--- src/rtl/ternary_mvm_stream.sv ---
// Streaming ternary matrix-vector multiplier: Lanes inputs per beat, OutLen results drained one per beat.
// Define TERNARY_MVM_SATURATE_EN to clamp results to the signed BitWidth range instead of wrapping.
module ternary_mvm_stream #(
    parameter int InLen    = 16,
    parameter int OutLen   = 8,
    parameter int BitWidth = 8,
    parameter int Lanes    = 2
) (
    input  logic                        clk,
    input  logic                        rst,
    input  logic                        in_valid,
    output logic                        in_ready,
    input  logic [BitWidth*Lanes-1:0]   vec_in,
    input  logic [2*InLen*OutLen-1:0]   w,
    output logic                        out_valid,
    input  logic                        out_ready,
    output logic [BitWidth-1:0]         vec_out,
    output logic                        out_last
);

    localparam int AccWidth = BitWidth + $clog2(InLen) + 1;
    localparam int Beats    = InLen / Lanes;
    localparam int CntW     = (Beats > 1) ? $clog2(Beats) : 1;
    localparam int IdxW     = $clog2(OutLen);

`ifdef TERNARY_MVM_SATURATE_EN
    localparam logic signed [AccWidth-1:0] SatMax = AccWidth'((2 ** (BitWidth - 1)) - 1);
    localparam logic signed [AccWidth-1:0] SatMin = -SatMax - AccWidth'(1);
`endif

    typedef enum logic {
        EMPTY,
        DRAIN
    } drain_state_t;

    drain_state_t state, state_next;

    logic [CntW-1:0]            beat_cnt;
    logic [IdxW-1:0]            idx;
    logic                       pending;
    logic signed [AccWidth-1:0] acc       [OutLen];
    logic signed [AccWidth-1:0] acc_next  [OutLen];
    logic signed [AccWidth-1:0] psum      [OutLen];
    logic signed [AccWidth-1:0] drain_buf [OutLen];
    logic signed [AccWidth-1:0] lane_ext  [Lanes];

    logic accept;
    logic last_beat;
    logic out_fire;
    logic buf_free;
    logic load;

    function automatic logic [BitWidth-1:0] narrow(input logic signed [AccWidth-1:0] a);
`ifdef TERNARY_MVM_SATURATE_EN
        if (a > SatMax) return SatMax[BitWidth-1:0];
        if (a < SatMin) return SatMin[BitWidth-1:0];
`endif
        return a[BitWidth-1:0];
    endfunction

    assign in_ready  = !pending;
    assign accept    = in_valid && in_ready;
    assign last_beat = (beat_cnt == CntW'(Beats - 1));
    assign out_fire  = out_valid && out_ready;
    // The buffer can take a new vector when idle or when its final element leaves this cycle.
    assign buf_free  = (state == EMPTY) || (out_fire && out_last);
    assign load      = buf_free && (pending || (accept && last_beat));

    for (genvar l = 0; l < Lanes; l++) begin : g_lane
        assign lane_ext[l] = {{(AccWidth - BitWidth){vec_in[(l + 1) * BitWidth - 1]}},
                              vec_in[l * BitWidth +: BitWidth]};
    end

    always_comb begin : partial_sums
        int         widx;
        logic [1:0] wt;
        widx = 0;
        wt   = '0;
        for (int j = 0; j < OutLen; j++) begin
            psum[j] = '0;
            for (int l = 0; l < Lanes; l++) begin
                widx = (int'(beat_cnt) * Lanes + l) * OutLen + j;
                wt   = w[2 * widx +: 2];
                if (wt == 2'b01)
                    psum[j] = psum[j] + lane_ext[l];
                else if (wt == 2'b11)
                    psum[j] = psum[j] - lane_ext[l];
            end
        end
    end

    always_comb begin
        for (int j = 0; j < OutLen; j++) begin
            acc_next[j] = (beat_cnt == '0) ? psum[j] : acc[j] + psum[j];
        end
    end

    always_ff @(posedge clk or posedge rst) begin
        if (rst) begin
            beat_cnt <= '0;
            pending  <= 1'b0;
            for (int j = 0; j < OutLen; j++) acc[j] <= '0;
        end else begin
            if (accept) begin
                for (int j = 0; j < OutLen; j++) acc[j] <= acc_next[j];
                beat_cnt <= last_beat ? '0 : beat_cnt + CntW'(1);
            end
            // A completed vector parks in acc while pending; in_ready is low so acc cannot change.
            if (accept && last_beat && !buf_free)
                pending <= 1'b1;
            else if (pending && buf_free)
                pending <= 1'b0;
        end
    end

    always_ff @(posedge clk or posedge rst) begin
        if (rst) begin
            state <= EMPTY;
            idx   <= '0;
            for (int j = 0; j < OutLen; j++) drain_buf[j] <= '0;
        end else begin
            state <= state_next;
            if (out_fire)
                idx <= out_last ? '0 : idx + IdxW'(1);
            if (load) begin
                for (int j = 0; j < OutLen; j++)
                    drain_buf[j] <= pending ? acc[j] : acc_next[j];
            end
        end
    end

    always_comb begin
        state_next = state;
        out_valid  = 1'b0;
        out_last   = 1'b0;
        vec_out    = '0;
        case (state)
            EMPTY: begin
                if (load) state_next = DRAIN;
            end
            DRAIN: begin
                out_valid = 1'b1;
                out_last  = (idx == IdxW'(OutLen - 1));
                vec_out   = narrow(drain_buf[idx]);
                if (out_fire && out_last) state_next = load ? DRAIN : EMPTY;
            end
            default: state_next = EMPTY;
        endcase
    end

endmodule

--- config.mk ---
export PLATFORM = asap7
export DESIGN_NAME = ternary_mvm_stream
export DESIGN_NICKNAME = d
export VERILOG_FILES = /design/src/rtl/ternary_mvm_stream.sv
export SDC_FILE = /design/constraint.sdc
export NUM_CORES = 1
export LEC_CHECK = 0
export ABC_AREA = 1
export BUFFER_PORTS_ARGS = -buffer_cell BUFx4_ASAP7_75t_R
export CORE_ASPECT_RATIO = 1.2
export CORE_UTILIZATION = 60
export CORNER = TC
export CTS_CLUSTER_SIZE = 30
export DETAILED_ROUTE_END_ITERATION = 16
export GPL_TIMING_DRIVEN = 1
export HOLD_SLACK_MARGIN = 6.0
export MAX_ROUTING_LAYER = M5
export PLACE_DENSITY_LB_ADDON = 0.12
export SLEW_MARGIN = 10
export SYNTH_ARGS = -nofsm -noshare
export SYNTH_HDL_FRONTEND = slang
export SYNTH_SLANG_ARGS = --single-unit
--- constraint.sdc ---
# times in ps, capacitances in fF
create_clock -name clk -period 990 [get_ports clk]
set_clock_uncertainty 5 [all_clocks]
set_input_delay 99 -clock clk [delete_from_list [all_inputs] [get_ports clk]]
set_output_delay 99 -clock clk [all_outputs]
set_load 1 [all_outputs]
# Word-level counts from Yosys, hierarchy flattened
# Index checks and enable logic that the tools add are counted.
# W data, S select, Z words.
# totals
regBits	216
in_bits	276
out_inout_bits	11
elab_cells	190
# classes
add_sub_neg	42
magnitude_cmp	1
n_eq_ne	34
shift	16
muxes	61
n_bitwise	2
reduce_logical	14
# op_table
op	n
$shiftx A256 B10 Y2	7
$shiftx A256 B32 Y2	7
$mux W13	48
$shiftx A256 B11 Y2	1
$shiftx A256 B9 Y2	1
$add A13 B13 Y13	8
$add A13 B8 Y13	8
$sub A13 B8 Y13	8
$add A31 B4 Y31 const B	3
$add A31 B3 Y31 const B	2
$bmux W13 S3	1
$add A7 B3 Y8 const B	4
$eq A2 B1 Y1 const B	16
$eq A2 B2 Y1 const B	16
$add A31 B2 Y31 const B	1
$mux W8	3
$add A7 B2 Y8 const B	2
$add A8 B3 Y9 const B	1
$sub A1 B8 Y9 const A	1
$add A7 B1 Y8 const B	1
$logic_and A1 B1 Y1	8
$add A3 B1 Y3 const B	2
$eq A3 B3 Y1 const B	2
$mux W1	6
other kinds (10)	13

# Longest topological paths before layout
# Gate-level depths: netlist of the first run.
# logic_depth
ltp_word	11
depth_mapped	29
depth_no_buf	27

# Worst setup path before layout of the first run
# OpenSTA, ideal clock, no wires.
# synth_timing
path_kind	register to register
startpoint	register beat_cnt[0]
endpoint	register drain_buf[57] (netlist bit)
setup_ps	27.5
arrival_time_ps	740.1
t_required_ps	957.5
slack_ps	217.4
path_stages_with_launch	27
path_buffers	2
period_less_slack_ps	772.6
path_cell_list	DFFASRHQNx1 > INVx3 > BUFx4f > NAND2x1 > AOI21x1 > OAI21x1 > NAND2x2 > NOR2x2 > NAND2x1 > NAND2x1 > XOR2x2 > INVx1 > AND3x1 > AO21x1 > INVx1 > FAx1 > AO32x1 > BUFx2 > FAx1 > INVx1 > FAx1 > FAx1 > XOR2x2 > AO21x1 > XOR2x2 > AO21x1 > OAI21x1
# synth_via
elab_chain_cells	11
word_cells_on_any_way	23
classes_between	add/sub (6); eq/ne (5); shift (2); mux (6); reduce/logical (4)
# synth_lines
item	line_no	text
start, declared	38	logic [CntW-1:0] beat_cnt;
start signal, assigned	106	beat_cnt <= last_beat ? '0 : beat_cnt + CntW'(1);
$add A7 B2 Y8	82	widx = (int'(beat_cnt) * Lanes + l) * OutLen + j;
$shiftx A256 B10 Y2	83	wt = w[2 * widx +: 2];
$eq A2 B2 Y1	86	else if (wt == 2'b11)
$mux W13	86	
$mux W13	84	if (wt == 2'b01)
$sub A13 B8 Y13	87	psum[j] = psum[j] - lane_ext[l];
$mux W13	86	
$mux W13	84	
$add A13 B13 Y13	94	acc_next[j] = (beat_cnt == '0) ? psum[j] : acc[j] + psum[j];
$mux W13	94	
$mux W13	127	drain_buf[j] <= pending ? acc[j] : acc_next[j];
end signal, assigned by index	127	
end, declared	44	logic signed [AccWidth-1:0] drain_buf [OutLen];
# Parallel ways exist; a longest one is shown, timed or not.
# A chain may end at the register's enable or synchronous reset.

# Final worst setup path of the first run
# layout_timing
startpoint	register beat_cnt[1]
endpoint	register drain_buf[69] (netlist bit)
# Same word-level chain as after synthesis.

==> results of run 1 <==
[how the worst max path moves through the flow]
stage,end,from,depth (start not counted)
after global placement,drain_buf[6],beat_cnt[0],24
final,drain_buf[69],beat_cnt[1],21
after CTS,drain_buf[57],beat_cnt[0],25
after detailed placement,drain_buf[6],beat_cnt[0],24
after global routing,drain_buf[69],beat_cnt[1],21
after floorplan,drain_buf[57],beat_cnt[0],26
[synth_stat cells (all sizes together) (63+ instances only)]
cell type    n
DFFASRHQN  136
FA          63
BUF        151
AOI22       64
AO21       270
NAND2      396
OAI21      274
INV        445
NOR2       358
AND2        88
AOI21      258
XOR2       100
NAND3       65
[per-stage QoR]
step	setup WS, ps	utilization	hold WS (ps)
global placement	117.5	0.6607	52.31
global route	59.06	0.6743	37.37
detailed placement	108.7	0.6607	52.46
finish	83.69	0.6743	43.64
CTS	103.0	0.6743	47.53
floorplan	217.4	-	50.49
[cell type report]
type,instances,area [um2],share of cell area
tie,136,5.949,0.01604
tap,190,5.540,0.01494
sequential,136,51.55,0.1390
clock buffer,25,6.823,0.01840
clock inverter,7,0.6269,0.001691
multi-input combinational,2231,248.6,0.6705
timing repair buffer,309,31.55,0.08510
inverter,445,20.11,0.05423
[sequential cells by signal, summed over array words and instances (netlist names)]
register   cells
acc           64
drain_buf     64
beat_cnt       3
idx            3
pending        1
state          1
[worst max-delay path, cell delays in order, from the launching register on]
cell and delay [ps]:
DFFASRHQNx1 85, BUFx6f 46, AND2x4 61, BUFx3 59
AO22x1 40, OAI21x1 15, NAND2x1 30, INVx1 46
NOR2x1 49, INVx1 33, NOR2x1 17, AO221x1 45
FAx1 31, INVx1 22, FAx1 44, INVx1 24
FAx1 44, FAx1 60, NOR2x1 20, AO21x1 31
AO21x1 27, OAI21x1 9
[per-layer routing]
layer,part of all wire,global-route usage
M6,0,-
M3,0.52,0.3508
M5,0.021,0.02554
M4,0.12,0.04737
M2,0.34,0.3564
M7,0,-
[cells in the final DEF, fill, tap and decap left out, types with 3 or more instances in the layout]
cell and n:
OA21x2 38, FAx1 63, INVx3 6, BUFx6f 6
AOI22x1 64, OR2x2 15, OAI21x1 274, NOR2x2 15
BUFx10 4, INVx2 19, NAND3x1 65, BUFx8 5
BUFx3 17, AO21x1 269, OAI22x1 51, XNOR2x2 10
MAJx2 18, OA211x2 4, TIEHIx1 136, AO221x1 21
INVx1 418, NOR3x1 24, INVx4 4, AO32x1 23
XOR2x2 96, BUFx4 286, NOR2x1 343, AND3x1 16
AO22x1 57, AOI21x1 258, NAND2x1 364, BUFx16f 16
OR3x1 8, NAND2x2 32, XNOR2x1 3, DFFASRHQNx1 136
INVx5 4, XOR2x1 4, AND2x2 86
[cell families after synthesis]
| kind of cell | synth area share |
|---|---|
| buffers and inverters | 0.09914 |
| xor gates and xnor gates | 0.05469 |
| other | 0.0001313 |
| AOI/OAI and AO/OA | 0.3621 |
| and+or+nand+nor | 0.2836 |
| adders and majority gates | 0.04568 |
| DFF | 0.1547 |
==> impl_metrics.py, run 1 <==
metrics = {
    "run_status": {
        "status": "finished, final reports clean",
    },
    "route": {
        "drt-vias-per-instance": 7.795,
        "drt_first_pass_iters": 4,
        "vias": 27120,
        "routedWlPerCell_um": 2.512,
        "wl_m2_um": 2947,
        "route.detailed.drc": 0,
        "wl_m4_um": 1078,
        "ant_nets": 0,
        "route.m3.wl_um": 4531,
        "wl_um": 8739,
        "drtIter0Drc": 539,
    },
    "place": {
        "placedCellCount": 3447,
        "io_buffers": 286,
        "dpl_cell_area_um2": 363.3,
        "place_hpwl_um": 7220,
        "gp_congestion": 0.7640,
    },
    "global_routing": {
        "grt_usage": 0.2100,
        "gr-total-overflow": 0,
        "grt_pass1_vias": 25240,
        "grt_pass1_wl_um": 13540,
        "grt_max_degree": 73,
    },
    "worst_setup_path": {
        "path_class": "reg -> reg",
        "r2r_end": "drain_buf[69]",
        "reg2reg_depth": 21,
        "reg2reg_slack_ps": 84,
        "crit_arrival_ps": 952,
        "critPathCaptureType": "flop",
        "reg2reg_from": "beat_cnt[1]",
        "cp-start-kind": "flop",
        "cp_max_fo": 31,
        "cp_data_required_time_ps": 1036,
    },
    "layout": {
        "final_cell_count_no_fill": 3479,
        "final_layout_size_suffix_gt1_frac": 0.2092,
        "fillers": 3042,
        "fin_nets": 3615,
        "diodes": 0,
        "fin_area_um2": 370.8,
        "syn2layout_area_growth_pct": 11.26,
    },
    "cts": {
        "cts_made_buffers": 17,
        "holdBufCountCts": 0,
        "clock-sinks": 136,
        "tritoncts": "done",
        "cts_setup_buffers": 0,
        "cts.repair.resized": 0,
        "clockBufferDepth": 2,
        "h-tree-depth": 4,
        "clk_pin_slew_ps": 14,
        "clockRootBuffer": "BUFx8",
        "worstSkewPairLatency_ps": 87,
    },
    "die": {
        "die_h_um": 27.82,
        "dieArea_um2": 654.1,
        "row_count": 95,
        "die_x_um": 23.51,
        "ios": 287,
        "start_util": 0.6060,
        "core_um2": 549.9,
    },
    "timing": {
        "timing.final.crit_share": 0.9155,
        "tightest_slew_ps": 279.9,
        "tns_ps": 0,
        "slew_headroom": 0.1254,
        "hold_viol": 0,
        "slew_violations": 0,
        "rsz0062_at_grt": "false",
        "setup_viol": 0,
        "finalCriticalPeriod_ps": 906.3,
        "max_freq_mhz": 1103,
    },
    "synthesis": {
        "synthDistinctLibCells": 47,
        "avgSynthCellArea_um2": 0.1124,
        "ys_ff_latch": 136,
        "syn-instance-count": 2964,
        "synth_area_um2": 333.3,
        "yosysWarnings": 1,
        "yosys.area.top_type": "DFFASRHQNx1",
        "synthTopCellsByArea": "DFFASRHQNx1 15%, OAI21x1 9.6%, NAND2x1 9.6%",
        "async_flop_share": 1.000,
        "synth_ff_type": "DFFASRHQNx1",
        "yosysTopAreaCellShare": 0.1547,
        "yosysSeqAreaShare": 0.1547,
    },
    "hold_path": {
        "hold_path.class": "in -> async",
    },
    "flow_run": {
        "max-cap-violations": 0,
    },
}
Power of run 1 is left out: the tool's default activity adds up to more than one toggle a clock period on the data nets, which glitch-free logic cannot reach.
==> run 2: changes to the inputs <==
--- a/config.mk
+++ b/config.mk
@@ -14,7 +14,6 @@
 export DETAILED_ROUTE_END_ITERATION = 16
 export GPL_TIMING_DRIVEN = 1
 export HOLD_SLACK_MARGIN = 6.0
-export MAX_ROUTING_LAYER = M5
 export PLACE_DENSITY_LB_ADDON = 0.12
 export SLEW_MARGIN = 10
 export SYNTH_ARGS = -nofsm -noshare
==> impl_metrics.py, run 2 (synthesized netlist as in run 1, its figures left out) <==
metrics = {
    "layout": {
        "largestRegisters": "acc (64), drain_buf (64)",
        "final_common_cell": "INVx1",
        "final_cell_count_no_fill": 3480,
        "mostFrequentLayoutCells": "418 x INVx1, 364 x NAND2x1, 343 x NOR2x1",
        "fin_nets": 3616,
        "fillers": 3065,
        "diodes": 0,
        "final_layout_size_suffix_gt1_frac": 0.2094,
        "syn2layout_area_growth_pct": 11.49,
    },
    "cts": {
        "clk_pin_slew_ps": 15,
        "clock-sinks": 136,
        "clockBufferDepth": 2,
        "cts_made_buffers": 17,
        "worstSkewPairLatency_ps": 90,
        "cts_setup_buffers": 0,
        "tritoncts": "done",
        "clockRootBuffer": "BUFx8",
        "cts.repair.resized": 0,
        "holdBufCountCts": 0,
        "h-tree-depth": 4,
    },
    "timing": {
        "slew_headroom": 0.1531,
        "tightest_slew_ps": 271.0,
        "setup_ws_ps": 78.44,
        "timing.final.crit_share": 0.9208,
        "hold_viol": 0,
        "rsz0062_at_grt": "false",
        "slew_violations": 0,
        "tns_ps": 0,
        "finalCriticalPeriod_ps": 911.6,
        "max_freq_mhz": 1097,
        "hold_slack_ps": 35.75,
        "setup_viol": 0,
    },
    "die": {
        "core_um2": 549.9,
        "start_util": 0.6060,
        "row_count": 95,
        "ios": 287,
        "die_x_um": 23.51,
        "die_h_um": 27.82,
        "dieArea_um2": 654.1,
    },
    "route": {
        "route.detailed.drc": 0,
        "wl_m2_um": 2826,
        "top_layer": "M6",
        "ant_nets": 0,
        "routedWlPerCell_um": 2.528,
        "drt_first_pass_iters": 5,
        "vias": 27200,
        "wl_um": 8798,
        "wl_m4_um": 1216,
        "drt-vias-per-instance": 7.815,
        "route.m3.wl_um": 4440,
        "drtIter0Drc": 554,
    },
    "worst_setup_path": {
        "crit_family": "adder cells",
        "r2r_end": "drain_buf[96]",
        "crit_arrival_ps": 962,
        "reg2reg_depth": 23,
        "reg2reg_slack_ps": 78,
        "path_cells": "BUFx3 -> NOR2x2 -> BUFx3 -> AOI22x1 -> AOI21x1 -> NOR2x2 -> NAND2x2 -> NOR2x1 -> NOR2x1 -> FAx1 -> INVx1 -> FAx1 -> AO32x1 -> AO21x1 -> FAx1 -> INVx1 -> FAx1 -> FAx1 -> XOR2x2 -> NOR2x1 -> XOR2x2 -> AO21x1 -> OAI21x1",
        "cp_data_required_time_ps": 1041,
        "cp_num_buf_inv": 4,
        "path_class": "reg -> reg",
        "crit_top_cell": "FAx1",
        "critPathCaptureType": "flop",
        "cp_max_fo": 20,
        "cp-start-kind": "flop",
        "slowest_stage": "DFFASRHQNx1",
        "slowest_delay_ps": 118,
        "reg2reg_from": "beat_cnt[1]",
        "cp-startpoint": "beat_cnt[1]",
    },
    "run_status": {
        "status": "finished, final reports clean",
    },
    "place": {
        "place_hpwl_um": 7249,
        "gp_congestion": 0.6455,
        "io_buffers": 286,
        "placedCellCount": 3448,
        "pre_cts_slack_ps": 105.9,
    },
    "flow_run": {
        "max-cap-violations": 0,
    },
    "global_routing": {
        "grt_pass1_wl_um": 13520,
        "grt_pass1_vias": 25120,
        "grt_max_degree": 83,
        "gr-total-overflow": 0,
        "grt_usage": 0.1623,
    },
    "hold_path": {
        "hold_path.class": "in -> async",
    },
}
-- run 2: final cells by class --
cell class | count | area, um2 | area share
multi-input combinational | 2231 | 248.6 | 0.6692
clock buffer | 20 | 5.890 | 0.01585
tie | 136 | 5.949 | 0.01601
inverter | 445 | 20.11 | 0.05411
tap | 190 | 5.540 | 0.01491
sequential | 136 | 51.55 | 0.1388
clock inverter | 12 | 2.304 | 0.006200
timing repair buffer | 310 | 31.58 | 0.08500
-- run 2: how the worst max path moves through the flow --
stage | to | cells after the start
after global routing | drain_buf[96] | 23
after detailed placement | drain_buf[69] | 24
after floorplan | drain_buf[57] | 26
final | drain_buf[96] | 23
after CTS | drain_buf[69] | 24
after global placement | drain_buf[69] | 24
-- run 2: layer usage --
layer,global-route usage,vias up
M1,-,10130
M2,0.3480,14830
M3,0.3427,2007
M4,0.06059,219
M5,0.03873,2
M6,0,0
M7,0,-
-- run 2: stage by stage --
stage	area (um2)	util
floorplan	339.2	-
global placement	363.3	0.6608
detailed placement	363.3	0.6608
CTS	371.5	0.6757
global route	371.5	0.6757
finish	371.5	0.6757
-- run 2: worst reg2reg max path, stage delays in order (launching register included) --
cell and delay [ps]:
DFFASRHQNx1 118, BUFx3 54, NOR2x2 31, BUFx3 51, AOI22x1 39, AOI21x1 20, NOR2x2 34, NAND2x2 27
NOR2x1 16, NOR2x1 23, FAx1 48, INVx1 26, FAx1 59, AO32x1 41, AO21x1 33, FAx1 28
INVx1 26, FAx1 43, FAx1 33, XOR2x2 42, NOR2x1 12, XOR2x2 35, AO21x1 25, OAI21x1 9
Power of run 2 is left out for the same reason.
==> run 3: changes to the inputs <==
--- a/config.mk
+++ b/config.mk
@@ -7,8 +7,10 @@
 export LEC_CHECK = 0
 export ABC_AREA = 1
 export BUFFER_PORTS_ARGS = -buffer_cell BUFx4_ASAP7_75t_R
+export CELL_PAD_IN_SITES_DETAIL_PLACEMENT = 1
+export CELL_PAD_IN_SITES_GLOBAL_PLACEMENT = 2
 export CORE_ASPECT_RATIO = 1.2
-export CORE_UTILIZATION = 60
+export CORE_UTILIZATION = 38
 export CORNER = TC
 export CTS_CLUSTER_SIZE = 30
 export DETAILED_ROUTE_END_ITERATION = 16
==> impl_metrics.py, run 3 (synthesized netlist as in run 1, its figures left out) <==
metrics = {
    "layout": {
        "fin_nets": 3625,
        "post-route-util": 0.4324,
        "multi_input_area_um2": 248.6,
        "diodes": 0,
        "fin_area_um2": 375.1,
        "fillers": 5970,
        "mostFrequentLayoutCells": "418 x INVx1, 364 x NAND2x1, 343 x NOR2x1",
        "final_common_cell": "INVx1",
        "largestRegisters": "acc (64), drain_buf (64)",
        "final_layout_size_suffix_gt1_frac": 0.2116,
        "seq_area_um2": 51.55,
        "syn2layout_area_growth_pct": 12.56,
    },
    "worst_setup_path": {
        "cp-start-kind": "flop",
        "endpoint": "drain_buf[6]",
        "critPathCaptureType": "flop",
        "r2r_end": "drain_buf[6]",
        "crit_arrival_ps": 973,
        "reg2reg_depth": 23,
        "cp_data_required_time_ps": 1043,
        "reg2reg_slack_ps": 69,
        "cp_max_fo": 47,
        "cp-startpoint": "beat_cnt[1]",
        "reg2reg_from": "beat_cnt[1]",
        "path_class": "reg -> reg",
    },
    "route": {
        "route.detailed.drc": 0,
        "wl_m2_um": 4028,
        "routedWlPerCell_um": 2.887,
        "route.m3.wl_um": 5218,
        "drt_first_pass_iters": 5,
        "vias": 27030,
        "drtIter0Drc": 354,
        "wl_um": 10390,
        "drt-vias-per-instance": 7.515,
        "ant_nets": 0,
        "wl_m4_um": 899,
    },
    "cts": {
        "holdBufCountCts": 0,
        "h-tree-depth": 4,
        "cts_setup_buffers": 0,
        "cts_made_buffers": 17,
        "clockBufferDepth": 2,
        "clk_pin_slew_ps": 16,
        "worstSkewPairLatency_ps": 85,
        "tritoncts": "done",
        "cts.repair.resized": 0,
        "clock-sinks": 136,
        "clockRootBuffer": "BUFx8",
    },
    "die": {
        "row_count": 119,
        "dieArea_um2": 999.9,
        "start_util": 0.3842,
        "ios": 287,
        "core_um2": 867.5,
        "die_x_um": 29.03,
        "die_h_um": 34.44,
    },
    "timing": {
        "tns_ps": 0,
        "slew_headroom": 0.1837,
        "hold_viol": 0,
        "hold_slack_ps": 31.89,
        "finalCriticalPeriod_ps": 920.8,
        "max_freq_mhz": 1086,
        "slew_violations": 0,
        "timing.final.crit_share": 0.9301,
        "setup_viol": 0,
        "tightest_slew_ps": 261.2,
        "rsz0062_at_grt": "false",
    },
    "global_routing": {
        "grt_usage": 0.1260,
        "grt_max_degree": 83,
        "gr-total-overflow": 0,
        "grt_pass1_wl_um": 15540,
        "grt_pass1_vias": 25940,
    },
    "run_status": {
        "status": "finished, final reports clean",
    },
    "place": {
        "gp_congestion": 0.6075,
        "place_hpwl_um": 8637,
        "dpl_cell_area_um2": 367.7,
        "io_buffers": 286,
    },
    "flow_run": {
        "max-cap-violations": 0,
    },
    "hold_path": {
        "hold_path.class": "in -> async",
    },
}
[run 3: worst max-delay path, cell delays in order (launching register included)]
cell and delay, ps:
DFFASRHQNx1 82, BUFx3 71, NOR2x1 32, BUFx6f 34, AO22x1 48, AO221x1 31, AO21x1 41, INVx1 48
NOR2x1 33, INVx1 47, NOR2x1 19, AO221x1 48, FAx1 34, INVx1 21, FAx1 42, INVx1 24
FAx1 41, INVx1 18, MAJx2 30, AO21x1 22, XOR2x2 32, AO21x1 22, NOR2x1 14, OAI21x1 18
[run 3: final cells by class]
class                   count  share of cell area
clock buffers              20             0.01578
flip-flops and latches    136              0.1374
tie cells                 136             0.01586
well taps                 298             0.02317
repair buffers            319             0.08846
multi-input cells        2231              0.6628
inverters                 445             0.05360
clock inverters            12            0.002915
[run 3: how the worst min path moves through the flow]
stage                             start             to  slack, ps  cells past startpoint
after CTS                           rst        acc[32]         33                      2
after global routing                rst        acc[33]         29                      2
after global placement    drain_buf[67]  drain_buf[67]         52                      1
after detailed placement  drain_buf[67]  drain_buf[67]         53                      1
final                               rst        acc[33]         32                      2
after floorplan           drain_buf[14]  drain_buf[14]         50                      1
[run 3: stage by stage]
stage | std cells | setup slack, ps
3_5_place_dp | 3564 | 90.98
4_1_cts | 3596 | 89.98
3_3_place_gp | 3564 | 106.9
6_report | 3597 | 69.21
2_1_floorplan | 3099 | 217.4
5_1_grt | 3597 | 40.80
[run 3: layer usage]
metal  track usage  part of all wire  vias to the layer above
M1               -                 -                    10150
M2          0.2842              0.39                    15530
M3          0.2634              0.50                     1213
M4         0.04180             0.087                      137
M5         0.02253             0.023                        2
M6               0                 0                        0
M7               0                 0                        -
Power of run 3 is left out for the same reason.
